--- src/rtl/sequenceur_chute.sv ---
// Brick-game sequencer: spawns a brick, drops it one row per tick, signals landing,
// row clearing (aligne) and game over (perdu) to the three pile counters.
module sequenceur_chute #(
    parameter int NB_LIGNES = 6
) (
    input  logic       clk,
    input  logic       reset,
    input  logic       enable,
    input  logic       tick,
    input  logic [1:0] col,
    input  logic [2:0] hauteurGauche,
    input  logic [2:0] hauteurCentre,
    input  logic [2:0] hauteurDroite,
    output logic       plusGauche,
    output logic       plusCentre,
    output logic       plusDroite,
    output logic       aligne,
    output logic       perdu,
    output logic [2:0] row,
    output logic       actif
);

    typedef enum logic [3:0] {
        ATTENTE, APPARITION, CHUTE, POSE, MAJ, VERIF, RETRAIT, MAJ2, FIN
    } etat_t;

    localparam logic [3:0] LIM_POSE = 4'(NB_LIGNES - 1);
    localparam logic [3:0] LIM_PLEIN = 4'(NB_LIGNES);

    etat_t      r_state, w_state;
    logic [2:0] r_row, w_row;
    logic       r_actif, w_actif;
    logic       r_perdu, w_perdu;
    logic       r_aligne, w_aligne;
    logic [2:0] r_plus, w_plus;

    logic [2:0] w_h;
    logic [2:0] w_colsel;
    logic [3:0] w_sum;
    logic       w_plein;
    logic       w_ligne;

    // Column 3 is folded onto the centre column.
    always_comb begin
        w_h      = hauteurCentre;
        w_colsel = 3'b010;
        if (col == 2'd0) begin
            w_h      = hauteurGauche;
            w_colsel = 3'b001;
        end else if (col == 2'd2) begin
            w_h      = hauteurDroite;
            w_colsel = 3'b100;
        end
    end

    assign w_sum   = {1'b0, r_row} + {1'b0, w_h};
    assign w_plein = ({1'b0, hauteurGauche} >= LIM_PLEIN) ||
                     ({1'b0, hauteurCentre} >= LIM_PLEIN) ||
                     ({1'b0, hauteurDroite} >= LIM_PLEIN);
    assign w_ligne = (hauteurGauche != 3'd0) && (hauteurCentre != 3'd0) &&
                     (hauteurDroite != 3'd0);

    // Outputs are computed for the next state and registered with it.
    always_comb begin
        w_state  = r_state;
        w_row    = r_row;
        w_actif  = r_actif;
        w_perdu  = r_perdu;
        w_plus   = 3'b000;
        w_aligne = 1'b0;
        case (r_state)
            ATTENTE: if (enable) w_state = APPARITION;
            APPARITION: begin
                w_row   = 3'd0;
                w_actif = 1'b1;
                w_state = CHUTE;
            end
            CHUTE: begin
                if (tick && enable) begin
                    if (w_sum >= LIM_POSE) begin
                        w_state = POSE;
                        w_actif = 1'b0;
                        w_plus  = w_colsel;
                    end else begin
                        w_row = r_row + 3'd1;
                    end
                end
            end
            POSE: w_state = MAJ;
            MAJ:  w_state = VERIF;
            VERIF: begin
                if (w_plein) begin
                    w_state = FIN;
                    w_perdu = 1'b1;
                    w_actif = 1'b0;
                end else if (w_ligne) begin
                    w_state  = RETRAIT;
                    w_aligne = 1'b1;
                end else begin
                    w_state = APPARITION;
                end
            end
            RETRAIT: w_state = MAJ2;
            MAJ2:    w_state = APPARITION;
            FIN: begin
                w_perdu = 1'b1;
                w_actif = 1'b0;
            end
            default: w_state = ATTENTE;
        endcase
    end

    always_ff @(posedge clk) begin
        if (!reset) begin
            r_state  <= ATTENTE;
            r_row    <= 3'd0;
            r_actif  <= 1'b0;
            r_perdu  <= 1'b0;
            r_aligne <= 1'b0;
            r_plus   <= 3'b000;
        end else begin
            r_state  <= w_state;
            r_row    <= w_row;
            r_actif  <= w_actif;
            r_perdu  <= w_perdu;
            r_aligne <= w_aligne;
            r_plus   <= w_plus;
        end
    end

    assign plusGauche = r_plus[0];
    assign plusCentre = r_plus[1];
    assign plusDroite = r_plus[2];
    assign aligne     = r_aligne;
    assign perdu      = r_perdu;
    assign row        = r_row;
    assign actif      = r_actif;

endmodule
--- config.mk ---
export PLATFORM = asap7
export DESIGN_NAME = sequenceur_chute
export DESIGN_NICKNAME = d
export VERILOG_FILES = /design/src/rtl/sequenceur_chute.sv
export SDC_FILE = /design/constraint.sdc
export NUM_CORES = 1
export LEC_CHECK = 0
export ABC_CLOCK_PERIOD_IN_PS = 410
export BUFFER_PORTS_ARGS = -buffer_cell BUFx2_ASAP7_75t_R
export CAP_MARGIN = 20
export CORE_ASPECT_RATIO = 0.6
export CORE_MARGIN = 2
export CORE_UTILIZATION = 49
export CORNER = WC
export CTS_CLUSTER_DIAMETER = 25
export CTS_CLUSTER_SIZE = 10
export DETAILED_ROUTE_END_ITERATION = 7
export PLACE_DENSITY_LB_ADDON = 0.2
export RECOVER_POWER = 100
export SLEW_MARGIN = 10
export SYNTH_ARGS = -nofsm -noshare
export SYNTH_HDL_FRONTEND = slang
export SYNTH_SLANG_ARGS = --single-unit
--- constraint.sdc ---
# times in ps, capacitances in fF
create_clock -name clk -period 410 [get_ports clk]
set_input_delay 61.5 -clock clk [delete_from_list [all_inputs] [get_ports clk]]
set_output_delay 61.5 -clock clk [all_outputs]
set_load 2 [all_outputs]
# Word-level counts from Yosys, hierarchy flattened
# Cells that the tools add are included.
[op_classes] bitwise_logic=6 n_lt_le_gt_ge=4 n_mux=20 n_addsub=2 eq_ne=14 reduce_logical=20
[op_table] cell="case mux 4 bit (9 select lines)" count=1
[op_table] cell="2-to-1 mux 3 bit" count=6
[op_table] cell="equality test 4 x 3 -> 1 bit (second input constant)" count=4
[op_table] cell="2-to-1 mux 4 bit" count=4
[op_table] cell="AND reduction 4 bit" count=3
[op_table] cell="!= test 2 bit (second input constant)" count=5
[op_table] cell=">= comparator 3 bit (second input constant)" count=3
[op_table] cell="nonzero test 3 bit" count=3
[op_table] cell="equality test 4 x 2 -> 1 bit (second input constant)" count=2
[op_table] cell="2-to-1 mux 1 bit" count=6
[op_table] cell="NOT 1 bit" count=6
[op_table] cell="case mux 3 bit (2 select lines)" count=1
[op_table] cell="OR reduction 5 bit" count=1
[op_table] cell="adder 3 x 3 -> 4 bit" count=1
[op_table] cell="equality test 4 x 1 -> 1 bit (second input constant)" count=1
[op_table] cell="equality test 4 bit (second input constant)" count=1
[op_table] cell=">= comparator 4 x 3 -> 1 bit (second input constant)" count=1
[op_table] cell="logical NOT 4 bit" count=1
[op_table] cell="case mux 1 bit (4 select lines)" count=1
[op_table] cell="nonzero test 2 bit" count=2
[op_table] cell="nonzero test 4 bit" count=1
[op_table] cell="adder 3 x 1 -> 3 bit (second input constant)" count=1
[op_table] cell="logical AND 1 bit" count=3
[op_table] cell="AND reduction 3 bit" count=1
[op_table] cell="other kinds (6)" count=7
[totals] reg_bits=13 output_inout_bits=9 word_cells=73

# Logic depth before layout (Yosys ltp)
# Gate-level depths: netlist of the first run.
[logic_depth] ltp_word=8 depth_mapped=9 depth_no_buf=7

# Least setup slack after synthesis of the first run
# Ideal clock, no wire load.
[synth_path] path_kind="input port to flip-flop" from="input col[1]" to="register r_state[0]" slack_ps=-33.9 arrival_ps=413.9 required_time_ps=380.0 n_path_buf=2 stages=9 path_cell_list="BUFx6f NAND2x1 OA211x2 OA221x2 OA21x2 OA21x2 BUFx6f OAI21x1 AND5x2"
[synth_between] elab_chain_len=7 elab_cells_between_ends=8
[synth_lines] element="start: declaration" line_no="10" source="input logic [1:0] col,"
[synth_lines] element="equality test 2 bit" line_no="50" source="end else if (col == 2'd2) begin"
[synth_lines] element="2-to-1 mux 3 bit" line_no="50"
[synth_lines] element="2-to-1 mux 3 bit (*)" line_no="47" source="if (col == 2'd0) begin"
[synth_lines] element="adder 3 x 3 -> 4 bit (*)" line_no="56" source="assign w_sum = {1'b0, r_row} + {1'b0, w_h};"
[synth_lines] element=">= comparator 4 x 3 -> 1 bit (*)" line_no="80" source="if (w_sum >= LIM_POSE) begin"
[synth_lines] element="!= test 2 bit (no line) (*)"
[synth_lines] element="AND reduction 4 bit (no line) (*)"
[synth_lines] element="end signal: assignment" line_no="122" source="r_state <= w_state;"
[synth_lines] element="end: declaration" line_no="30" source="etat_t r_state, w_state;"
# Every way passes the cells marked *; elsewhere a longest branch is shown, timed or not.
# A chain may end at the register's enable or synchronous reset.

# Final worst setup path of the first run
# Same ends and word-level chain as after synthesis.

==> results of run 1 <==
-- worst max path at each step --
stage / from / to / slack (ps) / cells past startpoint
final: col[1] / r_state[0] / 24 / 8
after global routing: col[1] / r_state[0] / 20 / 8
after CTS: col[1] / r_state[0] / 27 / 8
after detailed placement: col[1] / r_state[0] / -43 / 8
after global placement: col[1] / r_state[0] / -36 / 8
after floorplan: col[1] / r_state[0] / -20 / 9
-- cell usage in the layout, fill, tap and decap left out --
master / Yosys / final
AND2x2: 9 / 9
NOR2x1: 3 / 3
OA211x2: 5 / 5
OA221x2: 1 / 1
AO222x2: 1 / 1
INVx1: 22 / 21
INVx2: 0 / 1
OR3x1: 4 / 4
AO32x1: 1 / 1
OA33x2: 1 / 1
NAND2x2: 0 / 1
OA21x2: 7 / 7
BUFx3: 0 / 1
AND3x1: 12 / 11
AO31x2: 1 / 1
AND4x1: 4 / 4
AOI21x1: 1 / 1
DFFHQNx1: 13 / 13
AO21x1: 8 / 8
AND4x2: 1 / 1
AND5x1: 1 / 1
BUFx2: 6 / 49
OAI21x1: 2 / 2
AND5x2: 1 / 1
AND3x2: 0 / 1
AOI221x1: 2 / 2
NAND2x1: 10 / 9
AO221x1: 1 / 1
OA31x2: 2 / 2
-- state kept, by name (all words and copies together) (netlist names) --
name     flops
r_state      4
r_plus       3
perdu        1
actif        1
aligne       1
row          3
-- per-layer routing --
metal	global-route usage, %	vias to the layer above	share of wire [%]
M1	-	505	-
M2	11.0	644	46
M3	6.26	88	38
M4	2.16	16	10
M5	1.64	0	5.5
M6	0	0	0
M7	0	-	0
-- metrics by stage --
step                TNS (ps)  utilization, %  std cells  power (uW)
floorplan              -36.7               -        121        65.6
global placement        -161            68.1        187        74.1
detailed placement      -212            68.1        187        74.3
CTS                        0            69.3        191        90.6
global route               0            69.3        191        94.2
finish                     0            69.3        191        91.1
-- area by class of cell --
class | count | area [sq um]
Clock buffer | 4 | 0.292
Multi-Input combinational cell | 78 | 8.57
Fill cell | 156 | 7.90
Inverter | 22 | 0.977
Sequential cell | 13 | 3.79
Tap cell | 28 | 0.816
Timing Repair Buffer | 46 | 3.37
-- worst register-to-register path, stage delays in order (launching register included) --
cell and delay (ps):
DFFHQNx1 99, AND2x2 48, AND3x1 44, AND3x2 61, AND5x1 67, AO221x1 42
-- power by group --
group / leakage (uW) / switching, uW / total, uW / internal, uW
Clock: 0.00377 / 9.62 / 17.3 / 7.70
Combinational: 0.184 / 19.0 / 38.8 / 19.6
Sequential: 0.0334 / 1.93 / 35.0 / 33.0
Total: 0.221 / 30.6 / 91.1 / 60.3
-- kinds of logic (layout without fill, tap and decap cells) --
kind of cell / Yosys count / count (layout) / share of synthesized area, %
flip-flops: 13 / 13 / 27.1
AO/OA/AOI/OAI: 33 / 33 / 30.3
AND/OR/NAND/NOR: 45 / 45 / 30.4
buffers and inverters: 30 / 72 / 12.1
==> results.md, run 1 <==
* Status: completed
* CTS Sinks at 13
* Vias/cell at between 6 and 7
* Fin crit period at 386 ps
* Crit path cell chain: BUFx2 -> NAND2x1 -> OA211x2 -> OA221x2 -> OA21x2 -> OA21x2 -> OAI21x1 -> AND5x2
* Crit path max fanout at 7
* Maximum VDD drop at 981 uV
* RSZ-0062 raised after global routing: false
* Seq/Total Area, Yosys at 27.1%
* Top-count cell post-synth: INVx1
* Total track usage at 4.29%
* Worst Slack Setup Final at 23.5 ps
* Pin count of the biggest net entering global routing at 15
* First-pass GRT wire length at ~500 um
* Critical path class: in2reg
* Setup Fix Bufs, Post-CTS at 0
* Post-CTS Resized at 0
* Worst path most repeated cell: OA21x2
* Final setup viols at 0
* HPWL after DPL at around 260 um
* Starting Density at between 50% and 60%
* Startpoint types: input port
* FF-to-FF End: row[1]
* Top post-synthesis cells by area: DFFHQNx1, AND3x1, INVx1
* First-pass detailed-route iteration total at 2
* Routed WL per cell at 1.63 um
* Ant. Diodes at 0
* WP data required at around 450 ps
* Mapped Area at between 10 and 15 sq um
* Worst-case hold path end point: r_state[2]
* Number of cells on the worst reg-to-reg path at 5
* Hold buffer count at CTS at 0
* WP buf/inv at 1
* FP Rows at 14
* Die area at 88.7 sq um
* Commonest cells in the synthesized netlist: INVx1, DFFHQNx1, AND3x1
* Syn Inst Count at ~120
* Final #Nets at 179
* Synth warn at 1
* WL M4 at 32 um
* Leak at 0.221 uW
* Bufs on Longest Clock Path at 2
* Port bufs at 23
* Critical Path AT at between 400 and 500 ps
* Ys async rst share at 0%
* H-tree depth at 1
* Area leader, netlist: DFFHQNx1
* Core ar. at roughly 26 sq um
* Pwr dens at roughly 5100 nW/um^2
* Distinct cell type count after synthesis at 26
* Drc violations at 0
* GPL Wtd Cong at approximately 0.52
* Reg-to-reg slack, setup at 29 ps
* Syn_area_per_cell at ~0.12 sq um
* Top-area cell type share of the netlist area at between 20% and 30%
* Worst Hold Class: in2reg
* Vias at 1,253
* Worst hold start: reset
* R2r startpoint: r_state[2]
* TritonCTS buffer count at 3
* Top_reg_cell synth: DFFHQNx1
* Final Max Slew Viols at 0
* Slew @ Worst Pin at 80.4 ps
* Mapped Nets at roughly 140
* Die Ht at 8.14 um
* Post-DP Area at 17.5 sq um
* Clock skew at 4.12 ps
* Clk slew on worst S/H paths at 38 ps
* Crit path max-delay family: compound AO/OA/AOI/OAI gates
* Critical path's slowest cell: OA211x2
* CTS root buf: BUFx2
* WL M2 at 142 um
* Total grt overflow at 0
* M3 WL at 119 um
* Finished Cell Area at approximately 18 sq um
* Hold depth at 2
* IO Pins at 24
* Routed Antenna Nets at 0
* Endpoint kind of the worst setup timing path: flop
* Share of cells above drive strength 1 at 50.3%
* Drt total wl at around 310 um
* Ratio of final minimum period to clock period at 94.3%
* Initial DRC count at 28
* Maximum capacitance violations at 0
* Fin. Hold Viols at 0
* Die X-Extent at 10.9 um
* Setup slack at placement at -43.4 ps
* CTS tree: done
* Max-slew headroom at roughly three quarters
* Critical path's largest stage delay at between 60 and 70 ps
* Via count of the first global-routing pass at 1,098
* Area growth syn-to-layout at 27.4%
* Synthesized flop and latch total at 13
* Worst skew pair latency at 61 ps
* Fmax at 2.59 GHz
* Hold WS at 54.5 ps
Power figures use the tool's default switching activity.
==> inputs of run 2 (changes only) <==
--- a/config.mk
+++ b/config.mk
@@ -5,9 +5,8 @@
 export SDC_FILE = /design/constraint.sdc
 export NUM_CORES = 1
 export LEC_CHECK = 0
-export ABC_CLOCK_PERIOD_IN_PS = 410
+export ABC_CLOCK_PERIOD_IN_PS = 350
 export BUFFER_PORTS_ARGS = -buffer_cell BUFx2_ASAP7_75t_R
-export CAP_MARGIN = 20
 export CORE_ASPECT_RATIO = 0.6
 export CORE_MARGIN = 2
 export CORE_UTILIZATION = 49
==> constraint.sdc (replaced) <==
# times in ps, capacitances in fF
create_clock -name clk -period 350 [get_ports clk]
set_input_delay 87.5 -clock clk [delete_from_list [all_inputs] [get_ports clk]]
set_output_delay 87.5 -clock clk [all_outputs]
set_load 2 [all_outputs]
==> run 2 against run 1 <==
  * The run now ends with negative setup slack unresolved
  * Critical endpoint is now row[0]
  * Sequential cell count stayed put
  * Register-to-register slack worse by 48 ps
  * Via count is 6.4% higher
  * Largest power group unchanged
  * Utilization is 7.5 points higher
  * Clock skew is 2.7 ps higher
==> results.md, run 2 (synthesized netlist as in run 1, its figures left out) <==
* Status: finished with violations
* Failing checks: negative setup slack
* Final setup viols at 9
* Filler cells at 142
* Hold WS at between 60 and 70 ps
* Vias at around 1,300
* Critical path class: in2reg
* Fin. Hold Viols at 0
* Max-slew headroom at 73.7%
* Routed Antenna Nets at 0
* Core ar. at about 26 sq um
* Leak at 0.269 uW
* Fin crit period at approximately 380 ps
* Max reg flops at 4
* Share of cells above drive strength 1 at 55.8%
* Post-route insts no fill at about 210
* First-pass detailed-route iteration total at 2
* Total grt overflow at 0
* Drt total wl at approximately 350 um
* CTS Sinks at 13
* Worst Hold Class: in2reg
* Startpoint types: input port
* TritonCTS buffer count at 3
* Area growth syn-to-layout at 41.2%
* Crit path cell chain: BUFx12f -> NAND2x2 -> OA211x2 -> OA221x2 -> OA21x2 -> OA21x2 -> BUFx3 -> AOI221x1 -> OA21x2
* Pwr dens at 5840 nW/um^2
* Pin count of the biggest net entering global routing at 15
* Vias/cell at 6.38
* Slew @ Worst Pin at roughly 84 ps
* Clk slew on worst S/H paths at 41 ps
* Drc violations at 0
* R2r startpoint: r_state[2]
* Commonest non-fill, non-tap cells in the layout: BUFx2, INVx1, DFFHQNx1
* First-pass GRT wire length at 552 um
* Commonest non-fill, non-tap cell in the layout: BUFx2
* IO Pins at 24
* Ratio of final minimum period to clock period at 108%
* Crit path max fanout at 7
* Maximum VDD drop at ~1400 uV
* Bufs on Longest Clock Path at 2
* Final Max Slew Viols at 0
* Critical path's largest stage delay at 62 ps
* Ant. Diodes at 0
* WP buf/inv at 2
* Fmax at about 2.6 GHz
* Maximum capacitance violations at 0
* HPWL after DPL at around 300 um
* WP data required at about 390 ps
* Starting Density at a little over half
* Die Ht at 8.14 um
* Crit path capture: row[0]
* H-tree depth at 1
* CTS root buf: BUFx2
* Crit path max-delay family: compound AO/OA/AOI/OAI gates
* Routed WL per cell at 1.66 um
* Number of cells on the worst reg-to-reg path at 6
* Worst Slack Setup Final at -28.4 ps
* Worst Setup SP: col[1]
* GPL Wtd Cong at a little over 0.5
* CTS tree: done
* Port bufs at 23
* Die area at 88.7 sq um
* Endpoint kind of the worst setup timing path: flop
* Clock skew at between 6 and 7 ps
* Reg-to-reg slack, setup at -19 ps
* Worst path most repeated cell: OA21x2
* WL M2 at 140 um
* M3 WL at 152 um
* Critical path's slowest cell: OA221x2
* Die X-Extent at 10.9 um
* Via count of the first global-routing pass at between 1,000 and 1,500
* Worst skew pair latency at 63 ps
* Placed Cells at 199
* Initial DRC count at 22
* FP Rows at 14
* Critical Path AT at 420 ps
* Total track usage at 4.79%
* Biggest register: r_state
* WL M4 at 39 um
* FF-to-FF End: row[0]
* Power after layout at 115 uW
* Critical Path Stages at 9
* Final #Nets at 197
* RSZ-0062 raised after global routing: true
[run 2: cell count changes in the layout (fill, tap and decap cells not counted), sizes merged]
cell / previous run / this run
BUF: 50 / 68
[run 2: tightest hold or removal path: cells and delay by family]
| kind | cells | cell delay, ps |
|---|---|---|
| buffers and inverters | 2 | 49 |
| and+or+nand+nor | 1 | 22 |
[run 2: worst min-delay path by stage]
stage | end | depth (start not counted) | slack (ps) | startpoint
5_1_grt | r_plus[2] | 3 | 67 | col[1]
2_1_floorplan | actif | 1 | 85 | actif
3_5_place_dp | actif | 1 | 89 | actif
4_1_cts | r_plus[2] | 3 | 70 | col[1]
3_3_place_gp | actif | 1 | 89 | actif
6_report | r_plus[2] | 3 | 70 | col[1]
[run 2: layer usage]
layer	vias to the layer above	GRT usage (%)	share of wire, %
M1	541	-	-
M2	686	10.5	40
M7	-	0	0
M4	16	2.69	11
M6	0	0	0
M3	90	9.01	44
M5	0	0.985	3.8
[run 2: final cells by class]
cell class                      count  area (sq um)  share of cell area, %
Sequential cell                    13          3.79                   19.2
Inverter                           22          1.04                   5.24
Tap cell                           28         0.816                   4.14
Clock buffer                        4         0.292                   1.48
Timing Repair Buffer               64          5.25                   26.6
Multi-Input combinational cell     78          8.56                   43.4
[run 2: through the flow]
step	instance area, sq um	setup slack [ps]	setup TNS, ps	util, %
detailed placement	18.5	-134	-1207	71.8
global route	19.7	-31.1	-177	76.8
floorplan	14.2	-105	-756	-
finish	19.7	-28.4	-143	76.8
CTS	19.3	-27.9	-139	74.9
global placement	18.5	-121	-1096	71.8
[run 2: what timing repair did]
item / CTS / global route
endpoints found under the setup margin: 10 / 13
gates resized for setup: 16 / 3
setup buffers: 1 / 5
hold buffers: 0 / 0
pin swaps: 15 / 7
[run 2: report_power, final]
group | switching [uW] | total (uW) | internal (uW)
Combinational | 24.0 | 53.8 | 29.5
Clock | 11.5 | 20.6 | 9.01
Sequential | 2.31 | 41.0 | 38.7
==> inputs of run 3 (changes only) <==
--- a/config.mk
+++ b/config.mk
@@ -15,7 +15,6 @@
 export CTS_CLUSTER_SIZE = 10
 export DETAILED_ROUTE_END_ITERATION = 7
 export PLACE_DENSITY_LB_ADDON = 0.2
-export RECOVER_POWER = 100
 export SLEW_MARGIN = 10
 export SYNTH_ARGS = -nofsm -noshare
 export SYNTH_HDL_FRONTEND = slang
==> run 3 against run 2 <==
  * The flow still finishes with violations (negative setup slack)
  * Clock skew stayed put
  * Sequential share of layout area barely moved
  * Register-to-register slack barely moved
  * Final cell count unchanged
  * Via count is the same
  * Wire length stayed put
  * Die area unchanged
  * Critical path depth unchanged
  * Non-clock buffer count stayed put
  * Combinational power about the same
  * Utilization increased by 0.057 points
  * Largest power group unchanged
  * Highest routed layer unchanged
==> results.md, run 3 (synthesized netlist as in run 1, its figures left out) <==
* Commonest non-fill, non-tap cell in the layout: BUFx2
* Final Max Slew Viols at 0
* Commonest non-fill, non-tap cells in the layout: BUFx2, INVx1, DFFHQNx1, BUFx3, AND3x1
* First-pass detailed-route iteration total at 2
* Total grt overflow at 0
* Placed Cells at between 150 and 200
* Final core occ at 76.8%
* Fmax at roughly 2.6 GHz
* P_sw at 37.9 uW
* First-pass GRT wire length at between 500 and 600 um
* CTS Sinks at 13
* H-tree depth at 1
* WP data required at 391 ps
* Crit path cell chain: BUFx12f -> NAND2x2 -> OA211x2 -> OA221x2 -> OA21x2 -> OA21x2 -> BUFx3 -> AOI221x1 -> OA21x2
* Slew @ Worst Pin at 84.2 ps
* GPL Wtd Cong at 0.517
* Ant. Diodes at 0
* Fin crit period at around 380 ps
* CTS root buf: BUFx2
* Crit path max fanout at 7
* Port bufs at 23
* Clk slew on worst S/H paths at approximately 41 ps
* HPWL after DPL at 294 um
* Crit path max-delay family: compound AO/OA/AOI/OAI gates
* Power after layout at around 120 uW
* Status: finished with violations
* Maximum VDD drop at approximately 1400 uV
* Endpoint kind of the worst setup timing path: flop
* Part of the power in registers at a little over a third
* TritonCTS buffer count at 3
* Final #Nets at 197
* Clock skew at 6.79 ps
* Die Ht at 8.14 um
* CTS tree: done
* Initial DRC count at 22
* Clk pwr share at roughly 18%
* Bufs on Longest Clock Path at 2
* Leak at between 0.2 and 0.3 uW
* Critical path's largest stage delay at 62 ps
* FP Rows at 14
* Pwr dens at 5840 nW/um^2
* Routed Antenna Nets at 0
* Core ar. at around 26 sq um
* Pin count of the biggest net entering global routing at 15
* Fin. Hold Viols at 0
* IO Pins at 24
* Internal power at 77.3 uW
* Vias at 1,333
* Sw Share at between 30% and 40%
* Critical path's slowest cell: OA221x2
* Via count of the first global-routing pass at around 1,200
* Worst Hold Class: in2reg
* Worst path most repeated cell: OA21x2
* Drc violations at 0
* Die X-Extent at 10.9 um
* Logic pwr share at 46.7%
* Total track usage at between 4 and 5%
* Max-slew headroom at between 70% and 80%
* WP buf/inv at 2
* Post-route insts no fill at 209
* Die area at ~89 sq um
* Biggest register: r_state
* Setup slack at placement at -134 ps
* Routed WL per cell at 1.66 um
* Drt total wl at 346 um
* Hold WS at 69.6 ps
* Worst Slack Setup Final at -28.4 ps
* Ratio of final minimum period to clock period at 108%
* Starting Density at 54.4%
* Startpoint types: input port
* Maximum capacitance violations at 0
* Area growth syn-to-layout at 41.3%
* Share of cells above drive strength 1 at a little under three fifths
* Final setup viols at 9
* Vias/cell at 6.38
* Max reg flops at 4
* Failing checks: negative setup slack
* Critical Path AT at 420 ps
* Worst skew pair latency at 63 ps
* RSZ-0062 raised after global routing: true
* Critical path class: in2reg
==> run 3: cell types whose count changed in the layout (fill, tap and decap cells not counted) <==
cell,change
BUFx3,+1
BUFx2,-1
==> run 3: layout make-up <==
cell class	count	area, sq um
Inverter	22	1.04
Multi-Input combinational cell	78	8.56
Timing Repair Buffer	64	5.26
Sequential cell	13	3.79
Fill cell	141	5.96
Tap cell	28	0.816
Clock buffer	4	0.292
==> run 3: metrics by stage <==
step                      cell area (sq um)  TNS (ps)
after global placement                 18.5     -1096
after CTS                              19.3      -139
after global routing                   19.8      -174
after detailed placement               18.5     -1207
final                                  19.8      -143
after floorplan                        14.2      -756
==> run 3: power by group through the flow <==
stage | combinational, uW | clock [uW] | sequential, uW
after CTS | 52.0 | 20.3 | 40.9
after global routing | 56.2 | 21.7 | 41.1
after detailed placement | 50.1 | 0 | 42.3
final | 53.9 | 20.6 | 41.0
after floorplan | 35.7 | 0 | 41.1
after global placement | 49.3 | 0 | 42.4
==> run 3: final timing paths <==
check	slack, ps	cells past startpoint	endpoint	startpoint
hold / removal	70	3	r_plus[2]	col[1]
setup reg to reg	-20	6	row[0]	r_state[2]
hold reg to reg	90	1	actif	actif
setup / recovery	-28	9	row[0]	col[1]
==> run 3: timing repair <==
action	in CTS	in global routing
hold buffers	0	0
endpoints found under the setup margin	10	13
gates resized for setup	16	3
setup buffers	1	5
pin swaps	15	7
==> run 3: layer usage <==
| layer | global-route usage, % | routed length (um) |
|---|---|---|
| M5 | 0.985 | 13 |
| M2 | 10.5 | 140 |
| M6 | 0 | 0 |
| M3 | 9.01 | 152 |
| M7 | 0 | 0 |
| M4 | 2.69 | 39 |
==> run 3: worst register-to-register path: cells and delay by family (launching register included) <==
kind                   cells  stage delay, ps
flip-flops                 1              98
AO/OA/AOI/OAI              1              31
buffers and inverters      1              44
AND/OR/NAND/NOR            4             176
